### src/rtl/clk_div_pkg.sv
// Shared constants and helpers for the programmable clock divider.
// Optional phase-align feature is enabled with `define CLKDIV_SYNC_EN.
package clk_div_pkg;

  localparam int DIV_W_DEF = 16;

  function automatic int ch_w(input int n);
    return (n > 1) ? $clog2(n) : 1;
  endfunction

endpackage

### src/rtl/prog_clk_div_if.sv
// Config and output bundle of prog_clk_div.
// The sync signal exists only when CLKDIV_SYNC_EN is defined.
interface prog_clk_div_if #(
  parameter int NCH   = 4,
  parameter int DIV_W = 16
);
  import clk_div_pkg::*;

  localparam int CH_W = ch_w(NCH);

  logic             cfg_wr;
  logic [CH_W-1:0]  cfg_ch;
  logic [DIV_W-1:0] cfg_div;
  logic [NCH-1:0]   cfg_pend;
  logic [NCH-1:0]   clk_out;
  logic [NCH-1:0]   tick;
`ifdef CLKDIV_SYNC_EN
  logic             sync;
`endif

  modport master (
    output cfg_wr, cfg_ch, cfg_div,
`ifdef CLKDIV_SYNC_EN
    output sync,
`endif
    input  cfg_pend, clk_out, tick
  );

  modport slave (
    input  cfg_wr, cfg_ch, cfg_div,
`ifdef CLKDIV_SYNC_EN
    input  sync,
`endif
    output cfg_pend, clk_out, tick
  );

endinterface

### src/rtl/clk_div_chan.sv
// One divider channel: counter, pending divisor, registered outputs.
// With CLKDIV_SYNC_EN, sync forces a wrap on a running channel.
module clk_div_chan #(
  parameter int DIV_W   = 16,
  parameter int DEF_DIV = 16
) (
  input  logic             clk,
  input  logic             rst_n,
  input  logic             wr,
  input  logic [DIV_W-1:0] wdiv,
`ifdef CLKDIV_SYNC_EN
  input  logic             sync,
`endif
  output logic             pend,
  output logic             clk_out,
  output logic             tick
);

  typedef struct packed {
    logic [DIV_W-1:0] cur_div;
    logic [DIV_W-1:0] pend_div;
    logic             pend_vld;
    logic [DIV_W-1:0] cnt;
  } st_t;

  localparam logic [DIV_W-1:0] ONE = DIV_W'(1);

  st_t              st;
  logic [DIV_W-1:0] nd;
  logic [DIV_W-1:0] nc;
  logic [DIV_W-1:0] hi_len;
  logic             apply;
  logic             force_wrap;

  always_comb begin
    force_wrap = 1'b0;
`ifdef CLKDIV_SYNC_EN
    force_wrap = sync;
`endif
    nd    = st.cur_div;
    nc    = st.cnt;
    apply = 1'b0;
    // a stopped channel picks up its pending divisor immediately
    if (st.cur_div == '0) begin
      nc    = '0;
      apply = st.pend_vld;
    end else if (force_wrap || st.cnt == st.cur_div - ONE) begin
      nc    = '0;
      apply = st.pend_vld;
    end else begin
      nc = st.cnt + ONE;
    end
    if (apply) nd = st.pend_div;
    hi_len = nd - (nd >> 1);
  end

  always_ff @(posedge clk or negedge rst_n) begin
    if (!rst_n) begin
      st.cur_div  <= DIV_W'(DEF_DIV);
      st.cnt      <= DIV_W'(DEF_DIV - 1);
      st.pend_div <= '0;
      st.pend_vld <= 1'b0;
      clk_out     <= 1'b0;
      tick        <= 1'b0;
    end else begin
      st.cur_div <= nd;
      st.cnt     <= nc;
      // a write on the apply edge becomes pending for the next boundary
      if (wr) begin
        st.pend_div <= wdiv;
        st.pend_vld <= 1'b1;
      end else if (apply) begin
        st.pend_vld <= 1'b0;
      end
      tick    <= (nd != '0) && (nc == '0);
      clk_out <= (nd != '0) && (nc < hi_len);
    end
  end

  assign pend = st.pend_vld;

endmodule

### src/rtl/prog_clk_div.sv
// Multi-channel programmable clock/enable divider.
// Define CLKDIV_SYNC_EN to add the sync phase-align input.
module prog_clk_div
  import clk_div_pkg::*;
#(
  parameter int NCH     = 4,
  parameter int DIV_W   = DIV_W_DEF,
  parameter int DEF_DIV = 16
) (
  input logic          clk,
  input logic          rst_n,
  prog_clk_div_if.slave bus
);

  localparam int CH_W = ch_w(NCH);

  logic [NCH-1:0] pend;
  logic [NCH-1:0] clk_o;
  logic [NCH-1:0] tck;

  for (genvar g = 0; g < NCH; g++) begin : g_ch
    logic wr;
    assign wr = bus.cfg_wr && (bus.cfg_ch == CH_W'(g));

    clk_div_chan #(
      .DIV_W   (DIV_W),
      .DEF_DIV (DEF_DIV)
    ) u_chan (
      .clk     (clk),
      .rst_n   (rst_n),
      .wr      (wr),
      .wdiv    (bus.cfg_div),
`ifdef CLKDIV_SYNC_EN
      .sync    (bus.sync),
`endif
      .pend    (pend[g]),
      .clk_out (clk_o[g]),
      .tick    (tck[g])
    );
  end

  assign bus.cfg_pend = pend;
  assign bus.clk_out  = clk_o;
  assign bus.tick     = tck;

endmodule
### src/flat_wrapper.sv
// flat-port wrapper written by rule: the top's interface ports become plain ports
module prog_clk_div_flat import clk_div_pkg::*;
#(
  parameter int NCH     = 4,
  parameter int DIV_W   = DIV_W_DEF,
  parameter int DEF_DIV = 16
)
  (clk, rst_n, bus_cfg_wr, bus_cfg_ch, bus_cfg_div, bus_cfg_pend, bus_clk_out, bus_tick);
  prog_clk_div_if #(.NCH(NCH), .DIV_W(DIV_W)) bus_i ();
  input logic clk;
  input logic rst_n;
  input wire logic [$bits(bus_i.cfg_wr)-1:0] bus_cfg_wr;
  input wire logic [$bits(bus_i.cfg_ch)-1:0] bus_cfg_ch;
  input wire logic [$bits(bus_i.cfg_div)-1:0] bus_cfg_div;
  output wire logic [$bits(bus_i.cfg_pend)-1:0] bus_cfg_pend;
  output wire logic [$bits(bus_i.clk_out)-1:0] bus_clk_out;
  output wire logic [$bits(bus_i.tick)-1:0] bus_tick;
  assign bus_i.cfg_wr = bus_cfg_wr;
  assign bus_i.cfg_ch = bus_cfg_ch;
  assign bus_i.cfg_div = bus_cfg_div;
  assign bus_cfg_pend = bus_i.cfg_pend;
  assign bus_clk_out = bus_i.clk_out;
  assign bus_tick = bus_i.tick;
  prog_clk_div #(.NCH(NCH), .DIV_W(DIV_W), .DEF_DIV(DEF_DIV)) u_core (.clk(clk), .rst_n(rst_n), .bus(bus_i));
endmodule
### config.mk
export PLATFORM = asap7
export DESIGN_NAME = prog_clk_div_flat
export DESIGN_NICKNAME = d
export VERILOG_FILES = /design/src/rtl/clk_div_pkg.sv /design/src/rtl/prog_clk_div_if.sv /design/src/rtl/clk_div_chan.sv /design/src/rtl/prog_clk_div.sv /design/src/flat_wrapper.sv
export SDC_FILE = /design/constraint.sdc
export NUM_CORES = 1
export LEC_CHECK = 0
export ABC_AREA = 0
export BUFFER_PORTS_ARGS = -buffer_cell BUFx2_ASAP7_75t_R
export CAP_MARGIN = 20
export CORE_ASPECT_RATIO = 0.6
export CORE_UTILIZATION = 64
export CORNER = BC
export CTS_CLUSTER_SIZE = 24
export DETAILED_ROUTE_END_ITERATION = 7
export PLACE_DENSITY = 0.83
export SLEW_MARGIN = 20
export SYNTH_ARGS = -nofsm -noshare
export SYNTH_HDL_FRONTEND = slang
export SYNTH_SLANG_ARGS = --single-unit
### constraint.sdc
# times in ps, capacitances in fF
create_clock -name clk -period 614 [get_ports clk]
set_input_delay 122.8 -clock clk [delete_from_list [all_inputs] [get_ports clk]]
set_output_delay 122.8 -clock clk [all_outputs]
set_load 0.5 [all_outputs]
After elaboration in Yosys (flattened, before gate mapping)
Cells that the tools add are included.
{ "totals": {"n_memories": 0, "regBits": 204, "input_bits": 21, "ramBits": 0, "wordCells": 104, "latch_bits": 0, "mem_bits_ro": 0, "out_inout_bits": 12} }
{ "classes": {"addsub": 12, "n_lt_le_gt_ge": 4, "eq_ne": 7, "n_shift": 0, "multipliers": 0, "n_reduce_logical": 29, "n_mux": 28, "div": 0, "bitwise_logic": 0} }
{ "op_table": {"columns": ["op", "n"], "rows": [
  ["16-bit two-way mux", 12],
  ["16-bit zero test", 8],
  ["16-bit by 1-bit adder with 16-bit output, second input constant", 4],
  ["16-bit == test", 4],
  ["16-bit less-than comparator", 4],
  ["16-bit nonzero test", 4],
  ["16-bit by 1-bit subtractor with 16-bit output, second input constant", 4],
  ["16-bit by 15-bit subtractor with 16-bit output", 4],
  ["1-bit two-way mux", 16],
  ["1-bit logical AND", 12],
  ["2-bit nonzero test", 4],
  ["2-bit == test, second input constant", 2],
  ["2-bit by 1-bit == test with 1-bit output, second input constant", 1],
  ["2-bit zero test", 1]
]} }

Logic depth before layout (Yosys ltp)
Gate-level depths: netlist of run 1.
{ "depth": {"word_depth": 8, "mapped_depth": 20, "depth_no_buf": 16} }

Hierarchy
A second synthesis of run 1 with hierarchy kept.
{ "hier_totals": {"hier_cells": 1706, "area_unflattened_um2": 241.955} }
{ "modules_own_cells": {"columns": ["module", "seq_area_each_um2", "cells_per_inst", "n_inst", "area_each_um2"], "rows": [
  ["clk_div_chan", 19.333, 425, 4, 60.361],
  ["prog_clk_div", 0.000, 6, 1, 0.510]
]} }

Worst setup path after synthesis of run 1
Ideal clock, no wire load.
{ "synth_path": {"path_kind": "reg2reg", "startpoint": "register u_core.g_ch[0].u_chan.st[35] (netlist name)", "endpoint": "register u_core.g_ch[0].u_chan.clk_out", "arrival_ps": 460.2, "n_path_buf": 3, "required_ps": 599.1, "slack_ps": 138.9, "period_less_slack_ps": 475.1, "setup_ps": 14.9, "stages_incl_launch_ff": 18, "path_cell_list": "DFFASRHQNx1 > AND4x1 > BUFx3 > AND4x1 > XNOR2x2 > OR5x1 > OR5x2 > OAI21x1 > BUFx3 > BUFx2 > AO21x1 > XNOR2x2 > XNOR2x2 > AND2x2 > OR4x1 > OA211x2 > AO21x1 > AOI21x1"} }
{ "synth_via": {"elab_chain_cells": 8, "elab_cells_between_ends": 12, "classes_between": "2 x add/sub; 1 x order compare; 1 x eq/ne; 5 x mux; 3 x reduce/logical"} }
{ "synth_lines": {"columns": ["item", "line_no", "text"], "rows": [
  ["start: declaration", "clk_div_chan.sv:28", "st_t st;"],
  ["16-bit by 1-bit subtractor with 16-bit output", "clk_div_chan.sv:47", "end else if (force_wrap || st.cnt == st.cur_div - ONE) begin"],
  ["16-bit == test", "clk_div_chan.sv:47", null],
  ["1-bit two-way mux", "clk_div_chan.sv:47", null],
  ["1-bit two-way mux", "clk_div_chan.sv:44", "if (st.cur_div == '0) begin"],
  ["16-bit two-way mux", "clk_div_chan.sv:53", "if (apply) nd = st.pend_div;"],
  ["16-bit by 15-bit subtractor with 16-bit output", "clk_div_chan.sv:54", "hi_len = nd - (nd >> 1);"],
  ["16-bit less-than comparator", "clk_div_chan.sv:76", "clk_out <= (nd != '0) && (nc < hi_len);"],
  ["1-bit logical AND *", "clk_div_chan.sv:76", null],
  ["end signal: assignment", "clk_div_chan.sv:76", null],
  ["end: declaration", "clk_div_chan.sv:15", "output logic clk_out,"]
]} }
Mark *: on every way between the ends. The rest lies on a longest branch, timed or not.
A chain may end at the register's enable or synchronous reset.

Final worst setup path of run 1
{ "layout_path": {"startpoint": "register u_core.g_ch[0].u_chan.st[33] (netlist name)", "endpoint": "register u_core.g_ch[0].u_chan.clk_out"} }
The elaborated chain is that of the path after synthesis.

==> results of run 1 <==
==> final timing paths <==
kind                                                           from                                       to  slack, ps  cells past startpoint
setup / recovery             u_core.g_ch[0].u_chan.st[33]$_DFF_PN0_  u_core.g_ch[0].u_chan.clk_out$_DFF_PN0_         61                     16
hold / removal             u_core.g_ch[1].u_chan.st[18]$_DFFE_PN0P_   u_core.g_ch[1].u_chan.st[34]$_DFF_PN0_         47                      1
setup reg to reg             u_core.g_ch[0].u_chan.st[33]$_DFF_PN0_  u_core.g_ch[0].u_chan.clk_out$_DFF_PN0_         61                     16
hold reg to reg            u_core.g_ch[1].u_chan.st[18]$_DFFE_PN0P_   u_core.g_ch[1].u_chan.st[34]$_DFF_PN0_         47                      1
max in group asynchronous                                     rst_n    u_core.g_ch[3].u_chan.st[3]$_DFF_PN1_        402                      2
min in group asynchronous                                     rst_n    u_core.g_ch[1].u_chan.st[8]$_DFF_PN0_         84                      1
==> cells in the final DEF, fill, tap and decap left out, types with 7 or more instances in the layout <==
cell type / instances
AOI21x1: 52
DFFASRHQNx1: 204
AO31x2: 9
BUFx16f: 10
INVx1: 138
AND2x2: 80
OAI21x1: 38
INVx2: 9
NAND3x1: 30
XNOR2x2: 113
AND4x1: 42
OR5x1: 13
AO21x1: 132
AO32x1: 7
OR4x1: 50
AND5x1: 17
NOR3x1: 9
NAND2x1: 82
AO221x1: 7
AOI221x1: 7
BUFx2: 32
OA31x2: 9
AND3x1: 138
OA211x2: 30
NOR2x1: 81
OR3x1: 67
OR2x2: 27
TIEHIx1: 204
OA21x2: 67
XOR2x2: 57
MAJx2: 11
==> per-layer routing <==
layer  wire [microns]  up-vias  part of all wire
M1                  -     5970                 -
M2               1845     9156              0.39
M3               2109     1357              0.44
M4                745       76              0.16
M5                 85        0             0.018
M6                  0        0                 0
M7                  0        -                 0
==> logic make-up after synthesis <==
kind of cell | share of synthesized area
DFF | 0.3367
AOI/OAI and AO/OA | 0.1980
adders and majority gates | 0.006285
other | 0.0001905
and+or+nand+nor | 0.2749
xor gates and xnor gates | 0.1218
buffers and inverters | 0.06209
==> worst register-to-register path, delay by kind of cell, from the launching register on <==
family          cells  stage delay (ps)
fa+ha+maj           1               25
flops               1               62
xor+xnor            2               38
compound gates      5              142
buf+inv             1               33
simple gates        7              241
==> power by group through the flow <==
stage | clock [mW] | combinational (mW) | sequential [mW]
finish | 0.384 | 1.96 | 0.869
global route | 0.401 | 2.02 | 0.879
CTS | 0.387 | 1.94 | 0.864
detailed placement | 0 | 1.94 | 0.874
global placement | 0 | 1.91 | 0.869
floorplan | 0 | 1.88 | 0.779
==> flip-flops by register name, summed over array words and instances (netlist names) <==
name / count
u_core.g_ch.u_chan.pend: 4
u_core.g_ch.u_chan.st: 192
u_core.g_ch.u_chan.clk_out: 4
u_core.g_ch.u_chan.tick: 4
==> cell type report <==
cell class,count,area (sq um),share of cell area
Clock buffer,16,4.214,0.01742
Timing Repair Buffer,39,3.033,0.01253
Sequential cell,204,77.33,0.3196
Inverter,148,6.634,0.02742
Tie cell,204,8.923,0.03688
Tap cell,108,3.149,0.01302
Clock inverter,4,0.6415,0.002652
Multi-Input combinational cell,1227,138.0,0.5704
==> metrics, run 1 <==
status=finished, final reports clean; cell with the most instances after synthesis=DFFASRHQNx1; hold slack=47.14 ps; post-route setup slack=61.26 ps; clk buf depth=3; wire length per cell=approximately 2.5 microns; dpl ws=71.27 ps; IO buf count=32; die width=26.45 microns; Post-CTS Hold Buffers=0; Core Footprint=355.9 sq um; busiest grt layer=M2; peak supply drop=0.003717 V; Post-DP Area=237.1 sq um; FMAX=roughly 1800 MHz; Final ANT Viol Nets=0; vias=16560; delay-heaviest family, CP=simple AND/OR/NAND/NOR gates; die height=between 15 and 20 microns; Worst Setup Path Type=flop to flop; GRT overflow=0; DRT Wirelength=4785 microns; fin area=about 240 sq um; Mapped Cells=1673; pin count of the biggest net entering global routing=71; Worst Setup End Kind=flop; post-synth top area share=0.3367; Power Dens Cells=13280 mW/mm^2; Slew Limit Fails=0; setup violators final=0; clock insertion delay at the later pin of the skew report=between 60 and 70 ps; Via density=8.492; DRT iter0 DRCs=441; Clk pwr share=0.119; Synthesis Warnings=1; CP arrival=600 ps; drt pass-1 iters=4; io pins=33; Final Core Density=0.6799; Mapped Avg Cell Area=0.1373 sq um; prevailing post-synth register cell=DFFASRHQNx1; Sw Ratio=0.4164; total track usage=0.1279; Yosys cell types=between 50 and 60; Comb pwr share=0.610; Synth top cells by count=DFFASRHQNx1 (204), AND3x1 (138), INVx1 (138); CP max stage delay=62 ps; RSZ-0062 raised after global routing=no; final critical-path share of the clock period=0.9002; CTS sink cnt=204; DP Wirelength=3641 microns; worst endpoint required time=662 ps; slew margin rel.=0.3646; GR Util M2=0.3580; Setup Fix Bufs, Post-CTS=0; CTS tree=built; Worst-Margin Slew=203.3 ps; Worst-path clk slew=between 10 and 15 ps; critical path, cell by cell=AND4x1, AND4x1, XNOR2x2, OR5x1, OR5x2, OAI21x1, BUFx3, AO21x1, OR2x2, OR3x1, XNOR2x1, MAJx2, OR4x1, OA211x2, AO21x1, AOI21x1; Syn Std Cell Area=229.7 sq um; Reg power frac=0.270; M4 GRT Util=0.02865; first-pass GRT wire length=~7500 microns; Die ar.=441.0 sq um; placed cell count=1930; top cell type by total area after synthesis=DFFASRHQNx1; Final #Nets=~1900; Initial Util=0.6453; min Tclk post-route=552.7 ps; Final Hold Fails=0; share of layout cells above drive strength 1=0.2731; Hold Path Class=flop to flop; CTS buffer count=13; Seq/Total Area, Yosys=0.3367; setup_tns=0 ps; antenna cells=0; final-layout fill cell count=1788; Seq cells post-synth=between 200 and 250; Crit Path Max Fanout=15; Sw Pwr=roughly 1.3 mW; Slowest cell on crit path=DFFASRHQNx1; # DRC=0; clk root buf=BUFx8; cell-internal power=1.875 mW; M3 GRT Util=0.2287; CP Launch Type=flop; GPL Wtd Cong=0.6224; PostCTS Resize Cnt=0; row count=54; post-synthesis async set-or-reset flop share=1.000; Final Power=around 3.2 mW; Buf/Inv on CP=1; vias in the first global route=14240; static leakage=134.8 nW; fin cells=between 1500 and 2000; # H-tree levels=1; Layout area overhead=5.352%; top cells by area, synth=DFFASRHQNx1 (34%), XNOR2x2 (7.9%), AND3x1 (5.3%); MaxCap Viol Count=0; worst clock skew=6.174 ps
No activity file was read; power rests on OpenSTA's default activity.
==> run 2, diff against run 1 <==
--- a/config.mk
+++ b/config.mk
@@ -13,6 +13,7 @@
 export CORNER = BC
 export CTS_CLUSTER_SIZE = 24
 export DETAILED_ROUTE_END_ITERATION = 7
+export MAX_ROUTING_LAYER = M5
 export PLACE_DENSITY = 0.83
 export SLEW_MARGIN = 20
 export SYNTH_ARGS = -nofsm -noshare
==> metrics, run 2 (synthesis results as in run 1) <==
DRT Wirelength=4785 microns (unchanged); Slew Limit Fails=0 (unchanged); # H-tree levels=1 (unchanged); antenna cells=0 (unchanged); static leakage=134.9 nW (was 134.8 nW); RSZ-0062 raised after global routing=no (unchanged); die height=16.67 microns (unchanged); wire length per cell=2.454 microns (unchanged); Final #Nets=1857 (was 1858); Reg power frac=0.270 (about the same); Via density=8.512 (was 8.492); die width=26.45 microns (unchanged); Biggest register=u_core.g_ch.u_chan.st (unchanged); Worst Setup Path Type=flop to flop (unchanged); commonest cells after routing, fill and taps aside=DFFASRHQNx1 (204), TIEHIx1 (204), INVx1 (138), AND3x1 (138), AO21x1 (132) (unchanged); DP Wirelength=3641 microns (about the same); Worst-Margin Slew=208.1 ps (was 203.3 ps); final-layout fill cell count=1824 (was 1788); setup_tns=0 ps (unchanged); Reg area=77.33 sq um (unchanged); CP arrival=600 ps (about the same); MaxCap Viol Count=0 (unchanged); row count=54 (unchanged); drt pass-1 iters=6 (was 4); clk buf depth=3 (unchanged); final critical-path share of the clock period=0.8982 (was 0.9002); Comb pwr share=0.609 (was 0.610); Post-CTS Hold Buffers=0 (unchanged); max reg flops=192 (unchanged); Core Footprint=355.9 sq um (unchanged); status=finished, final reports clean (unchanged); reg2reg path depth=16 (unchanged); Sw Pwr=1.343 mW (was 1.338 mW); pin count of the biggest net entering global routing=86 (was 71); DRT iter0 DRCs=500 (was 441); Final Power=3.223 mW (was 3.214 mW); CP Launch Type=flop (unchanged); io pins=33 (unchanged); slew margin rel.=0.3496 (was 0.3646); vias in the first global route=14310 (was 14240); # DRC=0 (unchanged); clk root buf=BUFx8 (unchanged); Worst-path clk slew=14 ps (about the same); CTS sink cnt=204 (unchanged); worst endpoint required time=662 ps (about the same); vias=16600 (was 16560); GRT overflow=0 (unchanged); IO buf count=32 (unchanged); Hold Path Class=flop to flop (unchanged); FMAX=1813 MHz (was 1809 MHz); GPL Wtd Cong=0.6986 (was 0.6224); Final Core Density=0.6800 (was 0.6799); Layout area overhead=5.377% (was 5.352%); Worst Setup End Kind=flop (unchanged); clock insertion delay at the later pin of the skew report=63 ps (about the same); CTS buffer count=13 (unchanged); PostCTS Resize Cnt=0 (unchanged); Clk pwr share=0.121 (was 0.119); setup violators final=0 (unchanged); worst clock skew=6.302 ps (was 6.174 ps); Power Dens Cells=13320 mW/mm^2 (was 13280 mW/mm^2); first-pass GRT wire length=7464 microns (was 7470 microns); Die ar.=441.0 sq um (unchanged); peak supply drop=0.003618 V (was 0.003717 V); Setup Fix Bufs, Post-CTS=0 (unchanged); multi-input logic area=138.0 sq um (unchanged); share of layout cells above drive strength 1=0.2731 (unchanged); Sw Ratio=0.4165 (was 0.4164); Final ANT Viol Nets=0 (unchanged); cell depth of the worst min-delay path=1 (unchanged); total track usage=0.1663 (was 0.1279); min Tclk post-route=551.5 ps (was 552.7 ps); CTS tree=built (unchanged); Initial Util=0.6453 (unchanged); cell-internal power=1.881 mW (was 1.875 mW); Crit Path Max Fanout=15 (unchanged); Final Hold Fails=0 (unchanged)
## run 2: changes by cell type in the layout (fill, tap and decap cells not counted)
cell	change
BUFx3	-2
BUFx12	+1
BUFx2	+1
BUFx6f	+1
BUFx8	-1
CKINVDCx11	-1
CKINVDCx8	+1
INVx3	-1
INVx4	+1
## run 2: power by group through the flow
stage / clock [mW] / sequential (mW) / combinational, mW
6_report: 0.390 / 0.870 / 1.96
5_1_grt: 0.405 / 0.880 / 2.03
4_1_cts: 0.391 / 0.864 / 1.95
3_5_place_dp: 0 / 0.874 / 1.94
3_3_place_gp: 0 / 0.869 / 1.91
2_1_floorplan: 0 / 0.779 / 1.88
## run 2: worst paths after layout
path,start,end,slack [ps]
min,u_core.g_ch[1].u_chan.st[30]$_DFFE_PN0P_,u_core.g_ch[1].u_chan.st[46]$_DFF_PN0_,47
max reg2reg,u_core.g_ch[0].u_chan.st[33]$_DFF_PN0_,u_core.g_ch[0].u_chan.clk_out$_DFF_PN0_,62
max in group asynchronous,rst_n,u_core.g_ch[3].u_chan.st[3]$_DFF_PN1_,377
max,u_core.g_ch[0].u_chan.st[33]$_DFF_PN0_,u_core.g_ch[0].u_chan.clk_out$_DFF_PN0_,62
min reg2reg,u_core.g_ch[1].u_chan.st[30]$_DFFE_PN0P_,u_core.g_ch[1].u_chan.st[46]$_DFF_PN0_,47
min in group asynchronous,rst_n,u_core.g_ch[1].u_chan.st[6]$_DFF_PN0_,71
## run 2: critical path: stages, from the launching register on
cell         delay (ps)
DFFASRHQNx1          62
AND4x1               51
AND4x1               31
XNOR2x2              25
OR5x1                31
OR5x2                56
OAI21x1              42
BUFx3                31
AO21x1               44
OR2x2                28
OR3x1                16
XNOR2x1              12
MAJx2                24
OR4x1                25
OA211x2              27
AO21x1               16
AOI21x1               9
## run 2: through the flow
| stage | cell area, sq um | cells | hold slack, ps | setup WS, ps |
|---|---|---|---|---|
| 4_1_cts | 242.0 | 1950 | 47.13 | 68.00 |
| 3_3_place_gp | 237.1 | 1929 | 48.86 | 77.53 |
| 3_5_place_dp | 237.1 | 1929 | 48.52 | 69.71 |
| 5_1_grt | 242.0 | 1950 | 49.38 | 50.07 |
| 2_1_floorplan | 238.5 | 1876 | 44.48 | 138.9 |
| 6_report | 242.0 | 1950 | 46.82 | 62.48 |
## run 2: layout make-up
cell class	instances	share of cell area
tie	204	0.03687
inverter	148	0.02741
clock buffer	17	0.01795
timing repair buffer	38	0.01241
tap	108	0.01301
clock inverter	4	0.002470
multi-input combinational	1227	0.5703
sequential	204	0.3196
## run 2: metal layers
metal	routed length [microns]	part of all wire	GRT usage
M2	1857	0.39	0.3577
M3	2156	0.45	0.2304
M4	706	0.15	0.02752
M5	64	0.013	0.01293
M6	0	0	-
M7	0	0	-
==> run 3, diff against run 2 <==
--- a/config.mk
+++ b/config.mk
@@ -18,4 +18,6 @@
 export SLEW_MARGIN = 20
 export SYNTH_ARGS = -nofsm -noshare
 export SYNTH_HDL_FRONTEND = slang
+export SYNTH_HIERARCHICAL = 1
+export SYNTH_MINIMUM_KEEP_SIZE = 0
 export SYNTH_SLANG_ARGS = --single-unit
==> metrics, run 3 <==
worst clock skew=6.446 ps (was 6.302 ps); top cells by area, synth=DFFASRHQNx1 (32%), XNOR2x2 (8.0%), AND3x1 (5.5%) (was DFFASRHQNx1 (34%), XNOR2x2 (7.9%), AND3x1 (5.3%)); Crit Path Max Fanout=16 (was 15); row count=55 (was 54); IO buf count=32 (unchanged); Die ar.=462.4 sq um (was 441.0 sq um); Mapped Avg Cell Area=0.1418 sq um (was 0.1373 sq um); CP Launch Type=flop (unchanged); pin count of the biggest net entering global routing=63 (was 86); static leakage=144.1 nW (was 134.9 nW); antenna cells=0 (unchanged); Reg area=77.33 sq um (unchanged); Worst R2R Setup Slack=111 ps (was 62 ps); io pins=33 (unchanged); vias=17330 (was 16600); Power Dens Cells=14410 mW/mm^2 (was 13320 mW/mm^2); Post-CTS Hold Buffers=0 (unchanged); post-synthesis async set-or-reset flop share=1.000 (unchanged); min Tclk post-route=503.4 ps (was 551.5 ps); Initial Util=0.6503 (was 0.6453); DRT iter0 DRCs=671 (was 500); Final Power=3.637 mW (was 3.223 mW); status=finished, final reports clean (unchanged); Layout area overhead=4.351% (was 5.377%); PostCTS Resize Cnt=0 (unchanged); Syn Std Cell Area=242.0 sq um (was 229.7 sq um); setup_tns=0 ps (unchanged); post-synth top area share=0.3196 (was 0.3367); multi-input logic area=150.4 sq um (was 138.0 sq um); commonest cells after routing, fill and taps aside=DFFASRHQNx1 (204), TIEHIx1 (204), AND3x1 (153) (was DFFASRHQNx1 (204), TIEHIx1 (204), INVx1 (138), AND3x1 (138), AO21x1 (132)); cell depth of the worst min-delay path=2 (was 1); # H-tree levels=1 (unchanged); GPL Wtd Cong=0.6885 (was 0.6986); Hold Path Class=flop to flop (unchanged); final critical-path share of the clock period=0.8199 (was 0.8982); fin cells=1988 (was 1950); setup violators final=0 (unchanged); peak supply drop=0.003648 V (was 0.003618 V); FF-to-FF End=u_core/g_ch[1].u_chan/clk_out$_DFF_PN0_ (was u_core.g_ch[0].u_chan.clk_out$_DFF_PN0_); Synth top cells by count=DFFASRHQNx1 (204), AND3x1 (153), AO21x1 (124) (was DFFASRHQNx1 (204), AND3x1 (138), INVx1 (138)); fin area=252.5 sq um (was 242.0 sq um); reg2reg path depth=14 (was 16); Worst Setup Path Type=flop to flop (unchanged); worst r2r src=u_core/g_ch[1].u_chan/st[34]$_DFF_PN0_ (was u_core.g_ch[0].u_chan.st[33]$_DFF_PN0_); cell with the most instances after synthesis=DFFASRHQNx1 (unchanged); Synthesis Warnings=37 (was 1); MaxCap Viol Count=0 (unchanged); DP Wirelength=3932 microns (was 3641 microns); critical path, cell by cell=AND4x2, AND5x1, XNOR2x2, OR5x1, OR5x2, NAND2x2, OA21x2, XNOR2x2, AO221x2, OA211x2, OA31x2, AO221x1, AO221x1, AOI21x1 (was AND4x1, AND4x1, XNOR2x2, OR5x1, OR5x2, OAI21x1, BUFx3, AO21x1, OR2x2, OR3x1, XNOR2x1, MAJx2, OR4x1, OA211x2, AO21x1, AOI21x1); die width=27.10 microns (was 26.45 microns); die height=17.06 microns (was 16.67 microns); FMAX=1986 MHz (was 1813 MHz); Core Footprint=372.1 sq um (was 355.9 sq um); final-layout fill cell count=1848 (was 1824); Biggest register=u_core/g_ch.u_chan/st (was u_core.g_ch.u_chan.st); worst endpoint required time=662 ps (about the same); Worst Setup End Kind=flop (unchanged); dpl ws=121.6 ps (was 69.71 ps); post-route setup slack=110.6 ps (was 62.48 ps); CTS tree=built (unchanged); worst hold start=u_core/g_ch[3].u_chan/st[20]$_DFFE_PN0P_ (was u_core.g_ch[1].u_chan.st[30]$_DFFE_PN0P_); hold slack=48.12 ps (was 46.82 ps); DRT Wirelength=5104 microns (was 4785 microns); Slew Limit Fails=0 (unchanged); CTS sink cnt=204 (unchanged); Via density=8.716 (was 8.512); Worst-Margin Slew=233.5 ps (was 208.1 ps); Post-DP Area=247.7 sq um (was 237.1 sq um); total track usage=0.1723 (was 0.1663); clock insertion delay at the later pin of the skew report=63 ps (about the same); Yosys cell types=55 (was 53); top cell type by total area after synthesis=DFFASRHQNx1 (unchanged); clk root buf=BUFx8 (unchanged); Final Hold Fails=0 (unchanged); Final Core Density=0.6786 (was 0.6800); Mapped Cells=1706 (was 1673); Setup Fix Bufs, Post-CTS=0 (unchanged); vias in the first global route=14670 (was 14310); placed cell count=1967 (was 1929); slew margin rel.=0.2703 (was 0.3496); CP max stage delay=66 ps (was 62 ps); CP arrival=551 ps (was 600 ps); CTS buffer count=13 (unchanged); # DRC=0 (unchanged); clk buf depth=3 (unchanged); max reg flops=192 (unchanged); Seq/Total Area, Yosys=0.3196 (was 0.3367); share of layout cells above drive strength 1=0.3435 (was 0.2731); RSZ-0062 raised after global routing=no (unchanged); Slowest cell on crit path=DFFASRHQNx1 (unchanged); Worst Hold End=u_core/g_ch[3].u_chan/st[20]$_DFFE_PN0P_ (was u_core.g_ch[1].u_chan.st[46]$_DFF_PN0_); Seq cells post-synth=204 (unchanged); prevailing post-synth register cell=DFFASRHQNx1 (unchanged); drt pass-1 iters=6 (unchanged); Final ANT Viol Nets=0 (unchanged); wire length per cell=2.567 microns (was 2.454 microns); Final #Nets=1893 (was 1857); first-pass GRT wire length=7920 microns (was 7464 microns); Worst-path clk slew=14 ps (about the same); GRT overflow=0 (unchanged)
run 3: cell count changes in the layout (fill, tap and decap cells not counted), sizes merged, moves of 11 or more:
cell / before / now
INV: 151 / 103
AND2: 82 / 116
AND3: 140 / 168
OR4: 50 / 24
OA21: 67 / 44
OAI21: 38 / 56
NOR2: 83 / 100
AND5: 21 / 36
AO22: 7 / 20
AOI22: 1 / 12
MAJ: 11 / 0
XOR2: 57 / 68
run 3: layout make-up:
cell class / count / area share
multi-input combinational: 1316 / 0.5957
clock inverter: 6 / 0.003061
sequential: 204 / 0.3063
tap: 110 / 0.01270
timing repair buffer: 35 / 0.01063
clock buffer: 15 / 0.01576
inverter: 98 / 0.02056
tie: 204 / 0.03534
run 3: metal layers:
layer | routed length (microns) | track usage | vias up
M1 | - | - | 6200
M2 | 2019 | 0.3704 | 9573
M3 | 2240 | 0.2360 | 1480
M4 | 762 | 0.02980 | 75
M5 | 81 | 0.01405 | 0
M6 | 0 | - | 0
M7 | 0 | - | -
run 3: report_power, final:
group,leakage [nW],internal [mW],switching [mW],total [mW]
combinational,117,1.27,1.04,2.31
clock,4.34,0.187,0.190,0.376
sequential,23.0,0.645,0.306,0.950
total,144,2.10,1.54,3.64
run 3: cells by family after synthesis:
group | synth area share
flops | 0.3196
compound gates | 0.2042
simple gates | 0.2897
other cells | 0.0007231
buf+inv | 0.05809
xor+xnor | 0.1277
run 3: worst max path at each step:
stage,from,to,cells after the start
after floorplan,u_core/g_ch[0].u_chan/st[35]$_DFF_PN0_,u_core/g_ch[0].u_chan/clk_out$_DFF_PN0_,17
after global placement,u_core/g_ch[2].u_chan/st[34]$_DFF_PN0_,u_core/g_ch[2].u_chan/clk_out$_DFF_PN0_,14
after detailed placement,u_core/g_ch[0].u_chan/st[34]$_DFF_PN0_,u_core/g_ch[0].u_chan/clk_out$_DFF_PN0_,14
after CTS,u_core/g_ch[1].u_chan/st[34]$_DFF_PN0_,u_core/g_ch[1].u_chan/clk_out$_DFF_PN0_,14
after global routing,u_core/g_ch[0].u_chan/st[34]$_DFF_PN0_,u_core/g_ch[0].u_chan/clk_out$_DFF_PN0_,14
final,u_core/g_ch[1].u_chan/st[34]$_DFF_PN0_,u_core/g_ch[1].u_chan/clk_out$_DFF_PN0_,14
run 3: critical path, delay by kind of cell (launching register included):
family                    cells  cell delay [ps]
DFF                           1               66
xor gates and xnor gates      2               53
and+or+nand+nor               5              208
AOI/OAI and AO/OA             7              152
